--- config.mk ---
export PLATFORM = asap7
export DESIGN_NAME = flash_avalon_bridge_flat
export DESIGN_NICKNAME = d
export VERILOG_FILES = /design/src/rtl/flash_avalon_bridge_pkg.sv /design/src/rtl/flash_avalon_bridge_if.sv /design/src/rtl/flash_avalon_bridge_sync_2ff.sv /design/src/rtl/flash_avalon_bridge.sv /design/src/flat_wrapper.sv
export SDC_FILE = /design/constraint.sdc
export NUM_CORES = 1
export LEC_CHECK = 0
export BUFFER_PORTS_ARGS = -buffer_cell BUFx4_ASAP7_75t_R
export CORE_MARGIN = 1.2
export CORE_UTILIZATION = 35
export CORNER = TC
export CTS_CLUSTER_DIAMETER = 25
export DETAILED_ROUTE_END_ITERATION = 6
export GPL_TIMING_DRIVEN = 0
export PLACE_DENSITY = 0.64
export SETUP_SLACK_MARGIN = 50.0
export SYNTH_ARGS = -nofsm -noshare
export SYNTH_HDL_FRONTEND = slang
export SYNTH_SLANG_ARGS = --single-unit
--- constraint.sdc ---
# times in ps, capacitances in fF
create_clock -name clk_clk -period 860 [get_ports clk_clk]
set_input_delay 129 -clock clk_clk [delete_from_list [all_inputs] [get_ports clk_clk]]
set_output_delay 129 -clock clk_clk [all_outputs]
set_load 5 [all_outputs]
--- src/rtl/flash_avalon_bridge_pkg.sv ---
// Shared types and default timing for the Avalon-MM to async NOR flash bridge.
// Each 32-bit word maps onto two 16-bit flash half-words; the low half sits at the even address.
package flash_bridge_pkg;

  localparam int FLASH_AW    = 27;
  localparam int DEF_SETUP   = 1;
  localparam int DEF_READ    = 6;
  localparam int DEF_WRITE   = 3;
  localparam int DEF_HOLD    = 1;
  localparam int DEF_RST     = 25;

  typedef enum logic [2:0] {
    RST,
    WAITRDY,
    IDLE,
    SETUP,
    ACCESS,
    HOLD,
    DONE
  } state_t;

  // Bit 0 selects the low half and bit 1 the high half. A read with no lanes enabled fetches the whole word.
  function automatic logic [1:0] half_mask(input logic is_read, input logic [3:0] be);
    logic [1:0] m;
    m = {|be[3:2], |be[1:0]};
    if (is_read && (be == 4'h0)) m = 2'b11;
    return m;
  endfunction

endpackage

--- src/rtl/flash_avalon_bridge_if.sv ---
// Avalon-MM slave bus bundle between the Nios II data master and the flash bridge.
interface flash_avalon_bridge_if
  import flash_bridge_pkg::*;
#(
  parameter int ADDR_W = FLASH_AW - 1
);
  logic [ADDR_W-1:0] avs_address;
  logic              avs_read;
  logic              avs_write;
  logic [3:0]        avs_byteenable;
  logic [31:0]       avs_writedata;
  logic [31:0]       avs_readdata;
  logic              avs_waitrequest;

  modport slave (
    input  avs_address, avs_read, avs_write, avs_byteenable, avs_writedata,
    output avs_readdata, avs_waitrequest
  );

  modport master (
    output avs_address, avs_read, avs_write, avs_byteenable, avs_writedata,
    input  avs_readdata, avs_waitrequest
  );
endinterface

--- src/rtl/flash_avalon_bridge_sync_2ff.sv ---
// Two-flop synchroniser for a single asynchronous level; it clears to 0, so the flash reads as busy out of reset.
module sync_2ff (
  input  logic clk,
  input  logic rst,
  input  logic i_d,
  output logic o_q
);
  logic r_meta;
  logic r_sync;

  always_ff @(posedge clk or posedge rst) begin
    if (rst) begin
      r_meta <= 1'b0;
      r_sync <= 1'b0;
    end else begin
      r_meta <= i_d;
      r_sync <= r_meta;
    end
  end

  assign o_q = r_sync;
endmodule

--- src/rtl/flash_avalon_bridge.sv ---
// Avalon-MM slave that turns 32-bit word accesses into one or two asynchronous 16-bit NOR flash cycles.
// Every pin is registered from the next state, so the strobes change cleanly at clock edges.
module flash_avalon_bridge
  import flash_bridge_pkg::*;
#(
  parameter int ADDR_W       = FLASH_AW - 1,
  parameter int SETUP_CYCLES = DEF_SETUP,
  parameter int READ_CYCLES  = DEF_READ,
  parameter int WRITE_CYCLES = DEF_WRITE,
  parameter int HOLD_CYCLES  = DEF_HOLD,
  parameter int RST_CYCLES   = DEF_RST
) (
  input  logic                    clk_clk,
  input  logic                    reset_reset,
  flash_avalon_bridge_if.slave    avs,
  output logic [ADDR_W:0]         flash_a,
  output logic [15:0]             flash_dq_out,
  output logic                    flash_dq_oe,
  input  logic [15:0]             flash_dq_in,
  output logic                    flash_ce_n,
  output logic                    flash_oe_n,
  output logic                    flash_we_n,
  output logic                    flash_adv_n,
  output logic                    flash_clk,
  output logic                    flash_reset_n,
  input  logic                    flash_rdy_bsy_n
);
  localparam int CW = 16;

  state_t            r_state, w_state_next;
  logic [CW-1:0]     r_cnt;
  logic              r_half, w_half_next;
  logic [1:0]        r_mask;
  logic              r_is_read;
  logic [ADDR_W-1:0] r_addr;
  logic [31:0]       r_wdata;
  logic [31:0]       r_rbuf;
  logic [31:0]       r_readdata;
  logic              r_waitreq, r_ce_n, r_oe_n, r_we_n, r_dq_oe, r_flash_reset_n;
  logic [15:0]       r_dq_out;
  logic [ADDR_W:0]   r_flash_a;

  logic              w_rdy_s;
  logic              w_req;
  logic [1:0]        w_new_mask;
  logic [CW-1:0]     w_access_last;
  logic              w_busy_next;
  logic              w_cur_read;
  logic [ADDR_W-1:0] w_cur_addr;
  logic [31:0]       w_cur_wdata;

  sync_2ff u_rdy_sync (
    .clk (clk_clk),
    .rst (reset_reset),
    .i_d (flash_rdy_bsy_n),
    .o_q (w_rdy_s)
  );

  assign w_req         = avs.avs_read | avs.avs_write;
  assign w_new_mask    = half_mask(avs.avs_read, avs.avs_byteenable);
  assign w_access_last = r_is_read ? CW'(READ_CYCLES - 1) : CW'(WRITE_CYCLES - 1);

  // In IDLE the request has not been latched yet, so the pin registers take it straight off the bus.
  assign w_cur_read  = (r_state == IDLE) ? avs.avs_read      : r_is_read;
  assign w_cur_addr  = (r_state == IDLE) ? avs.avs_address   : r_addr;
  assign w_cur_wdata = (r_state == IDLE) ? avs.avs_writedata : r_wdata;

  always_comb begin
    w_state_next = r_state;
    w_half_next  = r_half;
    case (r_state)
      RST:     if (r_cnt == CW'(RST_CYCLES - 1)) w_state_next = WAITRDY;
      WAITRDY: if (w_rdy_s) w_state_next = IDLE;
      IDLE: begin
        if (w_rdy_s && w_req) begin
          if (w_new_mask == 2'b00) begin
            w_state_next = DONE;
          end else begin
            w_state_next = SETUP;
            w_half_next  = ~w_new_mask[0];
          end
        end
      end
      SETUP:   if (r_cnt == CW'(SETUP_CYCLES - 1)) w_state_next = ACCESS;
      ACCESS:  if (r_cnt == w_access_last) w_state_next = HOLD;
      HOLD: begin
        if (r_cnt == CW'(HOLD_CYCLES - 1)) begin
          if (!r_half && r_mask[1]) begin
            w_state_next = SETUP;
            w_half_next  = 1'b1;
          end else begin
            w_state_next = DONE;
          end
        end
      end
      DONE:    w_state_next = IDLE;
      default: w_state_next = RST;
    endcase
  end

  assign w_busy_next = (w_state_next == SETUP) || (w_state_next == ACCESS) || (w_state_next == HOLD);

  always_ff @(posedge clk_clk or posedge reset_reset) begin
    if (reset_reset) begin
      r_state         <= RST;
      r_cnt           <= '0;
      r_half          <= 1'b0;
      r_mask          <= 2'b00;
      r_is_read       <= 1'b0;
      r_addr          <= '0;
      r_wdata         <= '0;
      r_rbuf          <= '0;
      r_readdata      <= '0;
      r_waitreq       <= 1'b1;
      r_ce_n          <= 1'b1;
      r_oe_n          <= 1'b1;
      r_we_n          <= 1'b1;
      r_dq_oe         <= 1'b0;
      r_dq_out        <= '0;
      r_flash_a       <= '0;
      r_flash_reset_n <= 1'b0;
    end else begin
      r_state <= w_state_next;
      r_half  <= w_half_next;
      r_cnt   <= (w_state_next != r_state) ? '0 : r_cnt + 1'b1;

      if ((r_state == IDLE) && (w_state_next != IDLE)) begin
        r_is_read <= avs.avs_read;
        r_addr    <= avs.avs_address;
        r_wdata   <= avs.avs_writedata;
        r_mask    <= w_new_mask;
        r_rbuf    <= '0;
      end

      // Capture on the last strobe cycle; readdata is only replaced once the whole word is in.
      if ((r_state == ACCESS) && (w_state_next == HOLD) && r_is_read) begin
        if (r_half) r_rbuf[31:16] <= flash_dq_in;
        else        r_rbuf[15:0]  <= flash_dq_in;
      end
      if ((r_state == HOLD) && (w_state_next == DONE) && r_is_read) r_readdata <= r_rbuf;

      if (w_state_next == SETUP) begin
        r_flash_a <= {w_cur_addr, w_half_next};
        if (!w_cur_read) r_dq_out <= w_half_next ? w_cur_wdata[31:16] : w_cur_wdata[15:0];
      end

      r_waitreq       <= (w_state_next != DONE);
      r_ce_n          <= ~w_busy_next;
      r_oe_n          <= ~((w_state_next == ACCESS) && w_cur_read);
      r_we_n          <= ~((w_state_next == ACCESS) && !w_cur_read);
      r_dq_oe         <= w_busy_next && !w_cur_read;
      r_flash_reset_n <= (w_state_next != RST);
    end
  end

  assign avs.avs_readdata    = r_readdata;
  assign avs.avs_waitrequest = r_waitreq;
  assign flash_a             = r_flash_a;
  assign flash_dq_out        = r_dq_out;
  assign flash_dq_oe         = r_dq_oe;
  assign flash_ce_n          = r_ce_n;
  assign flash_oe_n          = r_oe_n;
  assign flash_we_n          = r_we_n;
  assign flash_adv_n         = 1'b0;
  assign flash_clk           = 1'b0;
  assign flash_reset_n       = r_flash_reset_n;
endmodule

--- src/flat_wrapper.sv ---
// flat-port wrapper written by rule: the top's interface ports become plain ports
module flash_avalon_bridge_flat import flash_bridge_pkg::*;
#(
  parameter int ADDR_W       = FLASH_AW - 1,
  parameter int SETUP_CYCLES = DEF_SETUP,
  parameter int READ_CYCLES  = DEF_READ,
  parameter int WRITE_CYCLES = DEF_WRITE,
  parameter int HOLD_CYCLES  = DEF_HOLD,
  parameter int RST_CYCLES   = DEF_RST
)
  (clk_clk, reset_reset, flash_a, flash_dq_out, flash_dq_oe, flash_dq_in, flash_ce_n, flash_oe_n, flash_we_n, flash_adv_n, flash_clk, flash_reset_n, flash_rdy_bsy_n, avs_avs_address, avs_avs_read, avs_avs_write, avs_avs_byteenable, avs_avs_writedata, avs_avs_readdata, avs_avs_waitrequest);
  flash_avalon_bridge_if #(.ADDR_W(ADDR_W)) avs_i ();
  input  logic clk_clk;
  input  logic reset_reset;
  output logic [ADDR_W:0] flash_a;
  output logic [15:0] flash_dq_out;
  output logic flash_dq_oe;
  input  logic [15:0] flash_dq_in;
  output logic flash_ce_n;
  output logic flash_oe_n;
  output logic flash_we_n;
  output logic flash_adv_n;
  output logic flash_clk;
  output logic flash_reset_n;
  input  logic flash_rdy_bsy_n;
  input wire logic [$bits(avs_i.avs_address)-1:0] avs_avs_address;
  input wire logic [$bits(avs_i.avs_read)-1:0] avs_avs_read;
  input wire logic [$bits(avs_i.avs_write)-1:0] avs_avs_write;
  input wire logic [$bits(avs_i.avs_byteenable)-1:0] avs_avs_byteenable;
  input wire logic [$bits(avs_i.avs_writedata)-1:0] avs_avs_writedata;
  output wire logic [$bits(avs_i.avs_readdata)-1:0] avs_avs_readdata;
  output wire logic [$bits(avs_i.avs_waitrequest)-1:0] avs_avs_waitrequest;
  assign avs_i.avs_address = avs_avs_address;
  assign avs_i.avs_read = avs_avs_read;
  assign avs_i.avs_write = avs_avs_write;
  assign avs_i.avs_byteenable = avs_avs_byteenable;
  assign avs_i.avs_writedata = avs_avs_writedata;
  assign avs_avs_readdata = avs_i.avs_readdata;
  assign avs_avs_waitrequest = avs_i.avs_waitrequest;
  flash_avalon_bridge #(.ADDR_W(ADDR_W), .SETUP_CYCLES(SETUP_CYCLES), .READ_CYCLES(READ_CYCLES), .WRITE_CYCLES(WRITE_CYCLES), .HOLD_CYCLES(HOLD_CYCLES), .RST_CYCLES(RST_CYCLES)) u_core (.clk_clk(clk_clk), .reset_reset(reset_reset), .avs(avs_i), .flash_a(flash_a), .flash_dq_out(flash_dq_out), .flash_dq_oe(flash_dq_oe), .flash_dq_in(flash_dq_in), .flash_ce_n(flash_ce_n), .flash_oe_n(flash_oe_n), .flash_we_n(flash_we_n), .flash_adv_n(flash_adv_n), .flash_clk(flash_clk), .flash_reset_n(flash_reset_n), .flash_rdy_bsy_n(flash_rdy_bsy_n));
endmodule
# Word level (Yosys, flattened, before mapping)

Index checks and enable logic that the tools add are counted.

Register bits after elaboration: 196
Input port bits: 83
Output and inout port bits: 83
Word-level logic and storage cells: 89

Add/sub/neg operators: 1
Equality and inequality tests: 15
Muxes and demuxes: 25
Bitwise gates (word level): 6
Reduce and logical (&&, ||, !) cells: 23

Operators with widths:

| kind                  | number |
|---|---|
| $mux 32               | 3 |
| $mux 16               | 4 |
| $mux 3                | 9 |
| $mux 26               | 1 |
| $pmux 3 s7            | 1 |
| $eq 3x3->1 const B    | 6 |
| $add 16x1->16 const B | 1 |
| $eq 16x16->1          | 1 |
| $eq 16x5->1 const B   | 1 |
| $logic_not 16->1      | 1 |
| $logic_and 1x1->1     | 11 |
| $eq 3x2->1 const B    | 3 |
| $mux 1                | 5 |
| $not 1->1             | 5 |
| $logic_not 4->1       | 1 |
| $reduce_or 2->1       | 2 |
| $eq 3x1->1 const B    | 1 |
| $logic_not 3->1       | 1 |
| $ne 3x2->1 const B    | 1 |
| $ne 3x3->1            | 1 |
| $ne 3x3->1 const B    | 1 |
| $reduce_bool 3->1     | 1 |
| $logic_not 1->1       | 2 |
| $logic_not 2->1       | 1 |
| other kinds (5)       | 6 |

# Logic depth before layout (Yosys ltp)

Gate-level depths: netlist of run 1.

Depth after elaboration: 12
Gate-level depth with buffers: 12
Gate-level depth less buffers: 7

# Modules after synthesis

A second synthesis of run 1 with hierarchy kept.

Cell total of the unflattened synthesis: 972
Area total of the unflattened synthesis: 140.435 um^2

By module, submodules not included:

| module              | instances | cells an instance | area each (um^2) | seq. area each (um^2) |
|---|---|---|---|---|
| flash_avalon_bridge | 1         | 966               | 139.414          | 73.162 |
| sync_2ff            | 1         | 6                 | 1.021            | 0.758 |

# Worst setup path before layout of run 1

OpenSTA, ideal clock, no wires.

Kind: input to register
From: in avs_avs_read
To: reg u_core.r_readdata[0], in the netlist u_core.avs.avs_readdata[0]
Arrival: 426.7 ps
Data required time: 841.2 ps
Slack: 414.6 ps
Cell stages on the path: 12
Path buffers: 5
Path through: BUFx6f -> NOR2x1 -> OR4x1 -> BUFx3 -> OR2x2 -> BUFx4f -> OA211x2 -> OR4x1 -> BUFx6f -> BUFx6f -> NAND2x1 -> OA21x2

Cells in the longest elaborated chain, start to end: 9
Elaborated cells on any way between the ends: 11
Classes of those cells: 1 x eq/ne; 4 x mux; 1 x bitwise; 5 x reduce/logical

RTL lines:

| item                              | RTL line                      | text |
|---|---|---|
| start: declaration                | flat_wrapper.sv:27            | `input wire logic [$bits(avs_i.avs_read)-1:0] avs_avs_read;` |
| $logic_and 1x1->1                 | flash_avalon_bridge_pkg.sv:26 | `if (is_read && (be == 4'h0)) m = 2'b11;` |
| $mux 2                            | flash_avalon_bridge_pkg.sv:26 |  |
| $logic_not 2->1                   | flash_avalon_bridge.sv:76     | `if (w_new_mask == 2'b00) begin` |
| $mux 3                            | flash_avalon_bridge.sv:76     |  |
| $mux 3 *                          | flash_avalon_bridge.sv:75     | `if (w_rdy_s && w_req) begin` |
| $pmux 3 s7 *                      | flash_avalon_bridge.sv:71     | `case (r_state)` |
| $eq 3x3->1 *                      | flash_avalon_bridge.sv:140    | `if ((r_state == HOLD) && (w_state_next == DONE) && r_is_read) r_readdata <= r_rbuf;` |
| $logic_and 1x1->1 * (2 in series) | flash_avalon_bridge.sv:140    |  |
| end signal: assignment            | flash_avalon_bridge.sv:140    |  |
| end: declaration                  | flash_avalon_bridge.sv:38     | `logic [31:0] r_readdata;` |

Mark *: on every way between the ends. The rest lies on a longest branch, timed or not.
A chain may end at the register's enable or synchronous reset.

# Worst setup path in the final report of run 1

From: reg u_core.r_cnt[3]
To: reg u_core.r_cnt[15]

Cells in the longest elaborated chain, start to end: 5
Elaborated cells on any way between the ends: 11
Classes of those cells: 1 x add/sub; 3 x eq/ne; 6 x mux; 1 x reduce/logical

RTL lines:

| item                                 | RTL line                   | text |
|---|---|---|
| start: declaration                   | flash_avalon_bridge.sv:31  | `logic [CW-1:0] r_cnt;` |
| start signal: assignment             | flash_avalon_bridge.sv:125 | `r_cnt <= (w_state_next != r_state) ? '0 : r_cnt + 1'b1;` |
| $eq 16x16->1 (tied with other cells) | flash_avalon_bridge.sv:85  | `ACCESS: if (r_cnt == w_access_last) w_state_next = HOLD;` |
| $mux 3, on equally long branches     | n/a                        |  |
| $pmux 3 s7                           | flash_avalon_bridge.sv:71  |  |
| $ne 3x3->1                           | flash_avalon_bridge.sv:125 |  |
| $mux 16 *                            | flash_avalon_bridge.sv:125 |  |

Marks and branches as above.

==> summary.md, run 1 <==
| Metric | Value |
|---|---|
| Status | `finished clean` |
| Yosys reg bits | `195` |
| Clock share of power | `15.0%` |
| PwrDens | `7670 nW/µm²` |
| Seq pwr share | `31.5%` |
| Final setup violating endpoints | `0` |
| Max Clk Rate | `2310 MHz` |
| Final net count | `1449` |
| Crit-path leading delay family | `simple AND/OR/NAND/NOR gates` |
| Row Count | `74` |
| Commonest cells after routing, fill and taps aside | `NAND2x1, OA21x2, DFFASRHQNx1, TIEHIx1, BUFx4` |
| Post-DRT Antenna Nets | `0` |
| Postcts setup bufs | `0` |
| Worst Tran Pin Value | `133 ps` |
| Ports | `166` |
| Crit path max fanout | `6` |
| CP Launch Type | `register` |
| Critical path depth | `7` |
| Final Max Tran Viols | `0` |
| Total Die Area | `508 µm²` |
| Setup TNS | `0 ps` |
| Total of warnings raised by yosys | `1` |
| Hold Path Depth | `1` |
| Crit path largest cell delay | `82 ps` |
| Placeable Area | `401 µm²` |
| Chip width | `22.5 µm` |
| Wl on M2 | `1270 µm` |
| Dpl cell area | `172 µm²` |
| Routed wl M3 | `1540 µm` |
| Clk_skew | `6.31 ps` |
| Clock tree root driver cell | `BUFx4` |
| Sw Ratio | `39.8%` |
| Ant. Diodes | `0` |
| Slowest cell on crit path | `DFFASRHQNx1` |
| DRC Markers | `0` |
| Via count | `10048` |
| CP bufs+invs | `0` |
| Port buffer count | `162` |
| Die Height | `22.5 µm` |
| CTS tree | `done` |
| Vias in the first global route | `9249` |
| Setup WS post-layout | `427 ps` |
| Sequential share of the synthesized area | `52.0%` |
| Pin count of the biggest net entering global routing | `74` |
| Gpl congestion | `0.542` |
| RSZ-0062 raised after global routing | `false` |
| WL final | `3210 µm` |
| Global route overflow | `0` |
| # hold bufs at CTS | `0` |
| CTS Sinks | `195` |
| Final Hold Viols | `0` |
| Synthesized cell area | `142 µm²` |
| CTS Buf Count | `17` |
| Cells after synthesis | `988` |
| Static leakage | `130 nW` |
| 1st-iter DRT viols | `181` |
| Worst EP required | `930 ps` |
| M4 wire len | `268 µm` |
| Initial Util | `35.4%` |
| Area Growth Syn to Fin | `25.1%` |
| Clock latency on the worst-skew pair | `89 ps` |
| Worst-path clk slew | `19 ps` |
| Pre-antenna DRT Iters | `4` |
| Final Cycle Share | `50.4%` |
| Fillers | `2032` |
| Fin crit period | `433 ps` |
| Most frequent cell on the critical path | `OR3x1` |
| CTS resizes | `0` |
| Max capacitance violation total | `0` |
| Psw | `0.000543 W` |
| Peak supply drop | `2.22 mV` |
| Total power | `0.00136 W` |
| CP cell instances | `OR5x1, OR3x1, OR3x1, OR5x1, OR3x1, XOR2x2, AND3x2` |
| Gr usage total | `7.80%` |
| Worst Setup End Kind | `register` |
| Pre-CTS WS | `386 ps` |
| Critical path arrival | `503 ps` |
| Post-Syn Area per Cell | `0.144 µm²` |
| H-tree depth | `4` |
| Final Cell Area | `178 µm²` |
| Slew Limit Headroom | `58.3%` |
| Ratio of cells with drive above 1 in the final layout | `34.9%` |
| Commonest non-fill, non-tap cell in the layout | `NAND2x1` |
| Routed len/inst | `2.10 µm` |
| Placed cell count | `1495` |
| Clock buffer depth | `2` |
| WS Path Type | `register to register` |
| Final std cells w/o fill | `1527` |
| Drt via density | `6.58` |
| Global-route wire length before repair | `5020 µm` |
| Worst min-delay path class | `register to register` |
| R2R depth | `7` |
| Logic pwr share | `53.5%` |
| Count of different cell masters after synthesis | `31` |
| Detailed Place HPWL | `2390 µm` |
| Internal power | `0.000820 W` |
==> sequential cells by signal, summed over array words and instances (netlist names) <==
signal	flops
u_core.avs.avs_waitrequest	1
u_core.avs.avs_readdata	32
u_core.flash_dq_oe	1
u_core.flash_dq_out	16
u_core.flash_ce_n	1
u_core.u_rdy_sync.r_meta	1
u_core.flash_oe_n	1
u_core.r_half	1
u_core.r_wdata	32
u_core.flash_we_n	1
u_core.flash_reset_n	1
u_core.r_is_read	1
u_core.r_rbuf	32
u_core.r_addr	26
u_core.flash_a	27
u_core.r_mask	1
u_core.r_cnt	16
u_core.r_state	3
u_core.u_rdy_sync.o_q	1
==> Yosys cell counts <==
master       instances  area share (%)
AO221x1              1            0.10
TIEHIx1              1           0.031
AND3x2               1           0.072
AO21x1              55             3.4
BUFx4f               1           0.082
TIELOx1              1           0.031
AND4x1              15             1.1
BUFx3                7            0.43
AO211x2              1            0.16
AND5x1               3            0.25
NOR2x1               7            0.43
AND3x1              64             3.9
BUFx12f              2            0.37
INVx1              131             4.0
AOI211x1             1            0.12
DFFASRHQNx1        195              52
BUFx6f               4            0.41
OR4x1                3            0.22
NOR3x1               2            0.23
OAI21x1              7            0.57
OR2x2                6            0.37
NAND2x1            203              12
OR5x1                3            0.25
BUFx2               50             2.6
XOR2x2               8            0.90
OA22x2               1            0.10
AND2x2               5            0.31
OR3x1               10            0.62
OA211x2              3            0.25
AOI21x1              2            0.16
OA21x2             195              14
==> final timing paths <==
check,start,slack [ps],to
worst min-delay path,u_core.u_rdy_sync.r_meta,46,u_core.u_rdy_sync.o_q
worst min register to register,u_core.u_rdy_sync.r_meta,46,u_core.u_rdy_sync.o_q
max in group asynchronous,reset_reset,637,u_core.flash_ce_n
worst max register to register,u_core.r_cnt[3],427,u_core.r_cnt[15]
worst max-delay path,u_core.r_cnt[3],427,u_core.r_cnt[15]
min in group asynchronous,reset_reset,71,u_core.flash_a[16]
==> power by group through the flow <==
| stage | clock (W) | combinational [W] | sequential (W) |
|---|---|---|---|
| 5_1_grt | 0.000217 | 0.000767 | 0.000435 |
| 2_1_floorplan | 0 | 0.000587 | 0.000429 |
| 3_5_place_dp | 0 | 0.000734 | 0.000436 |
| 4_1_cts | 0.000209 | 0.000736 | 0.000430 |
| 3_3_place_gp | 0 | 0.000730 | 0.000437 |
| 6_report | 0.000204 | 0.000730 | 0.000430 |
==> per-stage QoR <==
step,util [%],hold WS (ps)
2_1_floorplan,-,46.6
3_3_place_gp,42.7,47.6
3_5_place_dp,43.0,47.5
4_1_cts,44.3,40.8
5_1_grt,44.3,34.8
6_report,44.3,46.2
==> cell families (layout without fill, tap and decap cells) <==
family | Yosys count | after routing | share of synthesized area [%]
buf+inv | 195 | 391 | 7.89
compound gates | 266 | 266 | 18.9
other cells | 2 | 197 | 0.0616
xor+xnor | 8 | 8 | 0.903
simple gates | 322 | 322 | 20.2
flops | 195 | 195 | 52.0
==> routing by layer <==
layer / vias to the layer above / part of all wire [%] / GRT usage, %
M7: - / 0 / 0
M6: 0 / 0 / 0
M5: 0 / 4.1 / 2.80
M4: 133 / 8.4 / 2.05
M3: 585 / 48 / 15.1
M2: 5588 / 40 / 18.4
M1: 3742 / - / -
==> final cells by class <==
class / count / area [µm²] / area share (%)
clock buffers: 19 / 3.78 / 2.12
multi-input cells: 596 / 56.9 / 32.0
plain buffers: 64 / 5.48 / 3.08
well taps: 148 / 4.32 / 2.43
flip-flops and latches: 195 / 73.9 / 41.6
clock inverters: 13 / 1.62 / 0.910
repair buffers: 164 / 17.4 / 9.79
tie cells: 197 / 8.62 / 4.85
inverters: 131 / 5.80 / 3.26
Note: power is estimated with default switching activity, not from simulation.
==> run 2, diff against run 1 <==
--- a/config.mk
+++ b/config.mk
@@ -12,7 +12,7 @@
 export CTS_CLUSTER_DIAMETER = 25
 export DETAILED_ROUTE_END_ITERATION = 6
 export GPL_TIMING_DRIVEN = 0
-export PLACE_DENSITY = 0.64
+export PLACE_DENSITY = 0.62
 export SETUP_SLACK_MARGIN = 50.0
 export SYNTH_ARGS = -nofsm -noshare
 export SYNTH_HDL_FRONTEND = slang
==> constraint.sdc (replaced) <==
# times in ps, capacitances in fF
create_clock -name clk_clk -period 400 [get_ports clk_clk]
set_input_delay 60 -clock clk_clk [delete_from_list [all_inputs] [get_ports clk_clk]]
set_output_delay 60 -clock clk_clk [all_outputs]
set_load 5 [all_outputs]
==> summary.md, run 2 (synthesis gave the netlist of run 1 again) <==
| Metric | Value |
|---|---|
| WL final | `3370 µm (+5.0%)` |
| Placed cell count | `1495 (unchanged)` |
| Initial Util | `35.4% (unchanged)` |
| Crit path max fanout | `6 (unchanged)` |
| Pin count of the biggest net entering global routing | `76 (+2.7%)` |
| Gpl congestion | `0.548 (+1.2%)` |
| Global-route wire length before repair | `5270 µm (+4.8%)` |
| 1st-iter DRT viols | `256 (+41%)` |
| Hold slack | `7.10 ps (-39.1 ps)` |
| Static leakage | `162 nW (+25%)` |
| Port buffer count | `162 (unchanged)` |
| Final Cycle Share | `97.0% (+47 points)` |
| Seq pwr share | `28.7% (-2.8 points)` |
| Sw Ratio | `38.7% (-1.1 points)` |
| CP Launch Type | `register` |
| Final Max Tran Viols | `0 (unchanged)` |
| CTS Buf Count | `17 (unchanged)` |
| Internal power | `0.00201 W (+150%)` |
| Clock latency on the worst-skew pair | `90 ps (about the same)` |
| Pre-antenna DRT Iters | `4 (unchanged)` |
| Commonest cells after routing, fill and taps aside | `OA21x2, DFFASRHQNx1, TIEHIx1, BUFx4, NAND2x1` |
| Reg2reg end | `u_core.avs.avs_readdata[21]` |
| Crit path largest cell delay | `72 ps (-10 ps)` |
| Final setup violating endpoints | `0 (unchanged)` |
| Total Die Area | `508 µm² (unchanged)` |
| Gr usage total | `8.13% (+0.34 points)` |
| Ports | `166 (unchanged)` |
| Clock share of power | `14.0% (-1.0 points)` |
| Die Height | `22.5 µm (unchanged)` |
| Worst min-delay path class | `primary input to asynchronous set/reset pin` |
| Slowest cell on crit path | `DFFASRHQNx1` |
| Slew Limit Headroom | `48.5% (-9.8 points)` |
| Ant. Diodes | `0 (unchanged)` |
| Global route overflow | `0 (unchanged)` |
| RSZ-0062 raised after global routing | `true` |
| Setup WS post-layout | `12.0 ps (-415 ps)` |
| Worst EP required | `469 ps (-461 ps)` |
| Post-DRT Antenna Nets | `0 (unchanged)` |
| Drt via density | `6.36 (-3.3%)` |
| CP cell instances | `AND4x1, AND3x1, OA211x2, OR3x1, OR4x1, BUFx6f, BUFx12f, NAND2x2, OA21x2` |
| Area Growth Syn to Fin | `38.9%` |
| Critical path arrival | `457 ps (-46 ps)` |
| Crit-path leading delay family | `simple AND/OR/NAND/NOR gates` |
| Psw | `0.00127 W (+130%)` |
| Clk_skew | `6.50 ps (+0.187 ps)` |
| Layout Utilization | `49.2% (+4.9 points)` |
| R2R depth | `9 (+2)` |
| Chip width | `22.5 µm (unchanged)` |
| Worst Setup End Kind | `register` |
| CTS tree | `done` |
| Vias in the first global route | `9955 (+7.6%)` |
| Worst Tran Pin Value | `165 ps (+31.3 ps)` |
| Row Count | `74 (unchanged)` |
| Peak supply drop | `4.45 mV (+100%)` |
| Flop-to-flop setup slack | `12 ps (-415 ps)` |
| Via count | `10612 (+5.6%)` |
| H-tree depth | `4 (unchanged)` |
| Final std cells w/o fill | `1668 (+9.2%)` |
| Logic pwr share | `57.3% (+3.8 points)` |
| Reg2reg start | `u_core.r_cnt[10]` |
| CP bufs+invs | `2 (+2)` |
| Worst-path clk slew | `19 ps (about the same)` |
| DRC Markers | `0 (unchanged)` |
| Placeable Area | `401 µm² (unchanged)` |
| Clock tree root driver cell | `BUFx4` |
| Max capacitance violation total | `0 (unchanged)` |
| CTS Sinks | `195 (unchanged)` |
| Fin crit period | `388 ps (-45.5 ps)` |
| Final net count | `1590 (+9.7%)` |
| PwrDens | `16600 nW/µm² (+120%)` |
| Clock buffer depth | `2 (unchanged)` |
| Detailed Place HPWL | `2380 µm (-0.45%)` |
| WS Path Type | `register to register` |
| Max Clk Rate | `2580 MHz (+12%)` |
| Total power | `0.00328 W (+140%)` |
| Ratio of cells with drive above 1 in the final layout | `45.3% (+10 points)` |
| Routed len/inst | `2.02 µm (-3.9%)` |
| Pre-CTS WS | `-18.3 ps (-404 ps)` |
| Status | `finished clean` |
| Final Hold Viols | `0 (unchanged)` |
## run 2: cell count changes in the layout (fill, tap and decap cells not counted), moves of 3 or more
| cell | previous run | this run |
|---|---|---|
| NAND2x2 | 0 | 59 |
| BUFx3 | 7 | 46 |
| INVx3 | 4 | 1 |
| BUFx2 | 50 | 116 |
| NAND2x1 | 203 | 144 |
| BUFx12f | 2 | 19 |
| BUFx6f | 4 | 21 |
## run 2: how the worst max path moves through the flow
stage / to / cells past startpoint / startpoint / slack, ps
2_1_floorplan: u_core.r_cnt[15] / 8 / u_core.r_cnt[0] / 2
3_3_place_gp: u_core.flash_ce_n / 2 / reset_reset / -28
3_5_place_dp: u_core.r_cnt[15] / 8 / u_core.r_cnt[0] / -18
4_1_cts: u_core.avs.avs_readdata[21] / 11 / u_core.r_state[1] / 14
5_1_grt: u_core.avs.avs_readdata[17] / 9 / u_core.r_cnt[10] / 2
6_report: u_core.avs.avs_readdata[21] / 9 / u_core.r_cnt[10] / 12
## run 2: metal layers
metal,vias up,track usage [%],wire length (µm),part of all wire [%]
M5,0,2.45,109,3.2
M2,5921,19.2,1350,40
M6,0,0,0,0
M4,116,1.92,232,6.9
M3,551,16.2,1670,50
M1,4024,-,-,-
M7,-,0,0,0
## run 2: power groups by stage
stage / Clock [W] / Combinational, W / Sequential, W
floorplan: 0 / 0.00132 / 0.000938
global placement: 0 / 0.00163 / 0.000954
detailed placement: 0 / 0.00164 / 0.000954
CTS: 0.000467 / 0.00183 / 0.000940
global route: 0.000483 / 0.00196 / 0.000955
finish: 0.000460 / 0.00188 / 0.000943
## run 2: worst min-delay path, stage by stage
cell and delay (ps):
BUFx2 15, BUFx4 26, INVx6 28
## run 2: stage by stage
step | area (µm²) | TNS [ps]
final | 197 | 0
after floorplan | 155 | 0
after detailed placement | 176 | -319
after global routing | 197 | 0
after CTS | 195 | 0
after global placement | 175 | -384
## run 2: repair_timing
action,in CTS,in global routing
hold buffers,78,0
resized for setup,64,26
setup buffers,35,16
endpoints found under the hold margin,116,0
pin swaps,16,13
cloned,11,1
setup endpoints to repair,90,112
## run 2: area by class of cell
cell class / count / area (µm²)
Tie cell: 197 / 8.62
Fill cell: 2037 / 204
Clock inverter: 11 / 1.31
Multi-Input combinational cell: 596 / 60.8
Clock buffer: 21 / 4.18
Timing Repair Buffer: 305 / 30.7
Buffer: 64 / 7.57
Sequential cell: 195 / 73.9
Tap cell: 148 / 4.32
Inverter: 131 / 5.86
==> run 3, diff against run 2 <==
--- a/config.mk
+++ b/config.mk
@@ -7,12 +7,12 @@
 export LEC_CHECK = 0
 export BUFFER_PORTS_ARGS = -buffer_cell BUFx4_ASAP7_75t_R
 export CORE_MARGIN = 1.2
-export CORE_UTILIZATION = 35
+export CORE_UTILIZATION = 40
 export CORNER = TC
 export CTS_CLUSTER_DIAMETER = 25
 export DETAILED_ROUTE_END_ITERATION = 6
 export GPL_TIMING_DRIVEN = 0
-export PLACE_DENSITY = 0.62
+export PLACE_DENSITY = 0.68
 export SETUP_SLACK_MARGIN = 50.0
 export SYNTH_ARGS = -nofsm -noshare
 export SYNTH_HDL_FRONTEND = slang
==> summary.md, run 3 (synthesis gave the netlist of run 1 again) <==
| Metric | Value |
|---|---|
| Status | `finished clean` |
| Detailed Place HPWL | `2330 µm (-1.9%)` |
| Gpl congestion | `0.552 (+0.69%)` |
| CTS Sinks | `195 (unchanged)` |
| CP startpoint | `u_core.r_state[2]` |
| Port buffer count | `162 (unchanged)` |
| Post-DRT Antenna Nets | `0 (unchanged)` |
| Worst Setup End Kind | `register` |
| Commonest cells after routing, fill and taps aside | `OA21x2, DFFASRHQNx1, TIEHIx1, BUFx4, NAND2x1` |
| Final Hold Viols | `0 (unchanged)` |
| Worst-path clk slew | `19 ps (about the same)` |
| Area Growth Syn to Fin | `36.8%` |
| CP bufs+invs | `4 (+2)` |
| Vias in the first global route | `9842 (-1.1%)` |
| Worst Tran Pin Value | `155 ps (-9.77 ps)` |
| Initial Util | `40.6% (+5.2 points)` |
| Reg2reg end | `u_core.avs.avs_readdata[17]` |
| Reg2reg start | `u_core.r_state[2]` |
| WS Path Type | `register to register` |
| Static leakage | `156 nW (-3.6%)` |
| Final Max Tran Viols | `0 (unchanged)` |
| H-tree depth | `4 (unchanged)` |
| Ant. Diodes | `0 (unchanged)` |
| Peak supply drop | `4.99 mV (+12%)` |
| Worst EP required | `469 ps (about the same)` |
| Total Die Area | `451 µm² (-11%)` |
| RSZ-0062 raised after global routing | `true` |
| PwrDens | `16300 nW/µm² (-2.1%)` |
| Clock tree root driver cell | `BUFx4` |
| Global route overflow | `0 (unchanged)` |
| CTS tree | `done` |
| Crit-path leading delay family | `simple AND/OR/NAND/NOR gates` |
| Max capacitance violation total | `0 (unchanged)` |
| Pin count of the biggest net entering global routing | `85 (+12%)` |
| Hold slack | `12.0 ps (+4.87 ps)` |
| Ratio of cells with drive above 1 in the final layout | `45.3% (about the same)` |
| WL final | `3310 µm (-1.8%)` |
| Crit path largest cell delay | `67 ps (-5 ps)` |
| Placed cell count | `1485 (-0.67%)` |
| Final std cells w/o fill | `1646 (-1.3%)` |
| Chip width | `21.2 µm (-5.8%)` |
| Global-route wire length before repair | `5160 µm (-2.1%)` |
| Critical path depth | `11 (+2)` |
| Critical path arrival | `457 ps (about the same)` |
| CP cell instances | `NAND2x1, OR4x1, BUFx6f, OR2x2, BUFx6f, OA211x2, OR4x1, BUFx6f, BUFx12f, NAND2x2, OA21x2` |
| Drt via density | `6.45 (+1.4%)` |
| Final net count | `1578 (-0.75%)` |
| CTS Buf Count | `17 (unchanged)` |
| Routed len/inst | `2.01 µm (-0.50%)` |
| Placeable Area | `350 µm² (-13%)` |
| 1st-iter DRT viols | `182 (-29%)` |
| CP Launch Type | `register` |
| DRC Markers | `0 (unchanged)` |
| Most frequent cell on the critical path | `BUFx6f` |
| Slowest cell on crit path | `DFFASRHQNx1` |
| Total power | `0.00317 W (-3.5%)` |
| R2R depth | `11 (+2)` |
| Worst min-delay path class | `primary input to register` |
| Clock buffer depth | `2 (unchanged)` |
| Slew Limit Headroom | `51.6% (+3.1 points)` |
| Max Clk Rate | `2580 MHz (about the same)` |
| Crit path max fanout | `7 (+1)` |
| Row Count | `69 (-6.8%)` |
| Clock latency on the worst-skew pair | `89 ps (about the same)` |
| Fin crit period | `388 ps (+0.108 ps)` |
| Clk_skew | `6.40 ps (-0.0979 ps)` |
| Ports | `166 (unchanged)` |
| Die Height | `21.2 µm (-5.8%)` |
| Worst setup path endpoint | `u_core.avs.avs_readdata[17]` |
| Flop-to-flop setup slack | `12 ps (about the same)` |
| Final setup violating endpoints | `0 (unchanged)` |
| Fillers | `1811 (-11%)` |
| Gr usage total | `8.83% (+0.70 points)` |
| Final Cycle Share | `97.0% (about the same)` |
| Via count | `10614 (+0.019%)` |
| Pre-antenna DRT Iters | `4 (unchanged)` |
-- run 3: changes by cell type in the layout (fill, tap and decap cells not counted), moves of 2 or more --
cell	change
BUFx10	-4
BUFx12f	-7
BUFx2	+4
BUFx3	-6
BUFx4f	-2
INVx3	+5
INVx4	-2
NAND2x1	-7
NAND2x2	+7
-- run 3: where the power goes --
group / total (W) / internal [W] / switching, W
Clock: 0.000432 / 0.000201 / 0.000230
Sequential: 0.000947 / 0.000779 / 0.000168
Combinational: 0.00179 / 0.000925 / 0.000862
Total: 0.00317 / 0.00190 / 0.00126
-- run 3: worst register-to-register path: stages, from the launching register on --
cell and delay (ps):
DFFASRHQNx1 67, NAND2x1 17, OR4x1 41, BUFx6f 20, OR2x2 23, BUFx6f 17, OA211x2 36, OR4x1 49
BUFx6f 31, BUFx12f 33, NAND2x2 11, OA21x2 23
-- run 3: cell type report --
type	count	area (µm²)	share of cell area, %
multi-input cells	596	61.2	31.5
clock inverters	14	1.49	0.765
plain buffers	64	7.13	3.67
flip-flops and latches	195	73.9	38.0
tie cells	197	8.62	4.43
inverters	131	5.83	3.00
well taps	138	4.02	2.07
repair buffers	293	28.7	14.8
clock buffers	18	3.54	1.82
-- run 3: metrics by stage --
stage          TNS [ps]  setup WS (ps)  area (µm²)  utilization, %
2_1_floorplan         0           1.86         155               -
3_3_place_gp       -284          -15.8         175            50.0
3_5_place_dp       -216          -17.2         176            50.3
4_1_cts               0           12.8         191            54.6
5_1_grt               0          0.745         194            55.5
6_report              0           11.9         194            55.5
-- run 3: how the worst min path moves through the flow --
stage	startpoint	endpoint	slack, ps	depth (start not counted)
2_1_floorplan	u_core.u_rdy_sync.r_meta	u_core.u_rdy_sync.o_q	47	1
3_3_place_gp	u_core.u_rdy_sync.r_meta	u_core.u_rdy_sync.o_q	47	1
3_5_place_dp	u_core.u_rdy_sync.r_meta	u_core.u_rdy_sync.o_q	47	1
4_1_cts	avs_avs_writedata[22]	u_core.r_wdata[22]	0.2	2
5_1_grt	flash_rdy_bsy_n	u_core.u_rdy_sync.r_meta	4	3
6_report	flash_rdy_bsy_n	u_core.u_rdy_sync.r_meta	12	3
-- run 3: per-layer routing --
layer / vias to the layer above / global-route usage, % / wire length [µm]
M1: 4000 / - / -
M4: 111 / 2.25 / 281
M6: 0 / 0 / 0
M5: 0 / 2.37 / 106
M2: 5856 / 20.9 / 1280
M3: 647 / 17.7 / 1630
M7: - / 0 / 0
-- run 3: what timing repair did --
action                                  4_1_cts  5_1_grt
gates cloned                                  6        4
endpoints found under the setup margin       91      109
setup buffers                                28       12
hold endpoints to repair                    112        2
hold buffers                                 77        2
gates resized for setup                      32       37
pin swaps                                    15       13
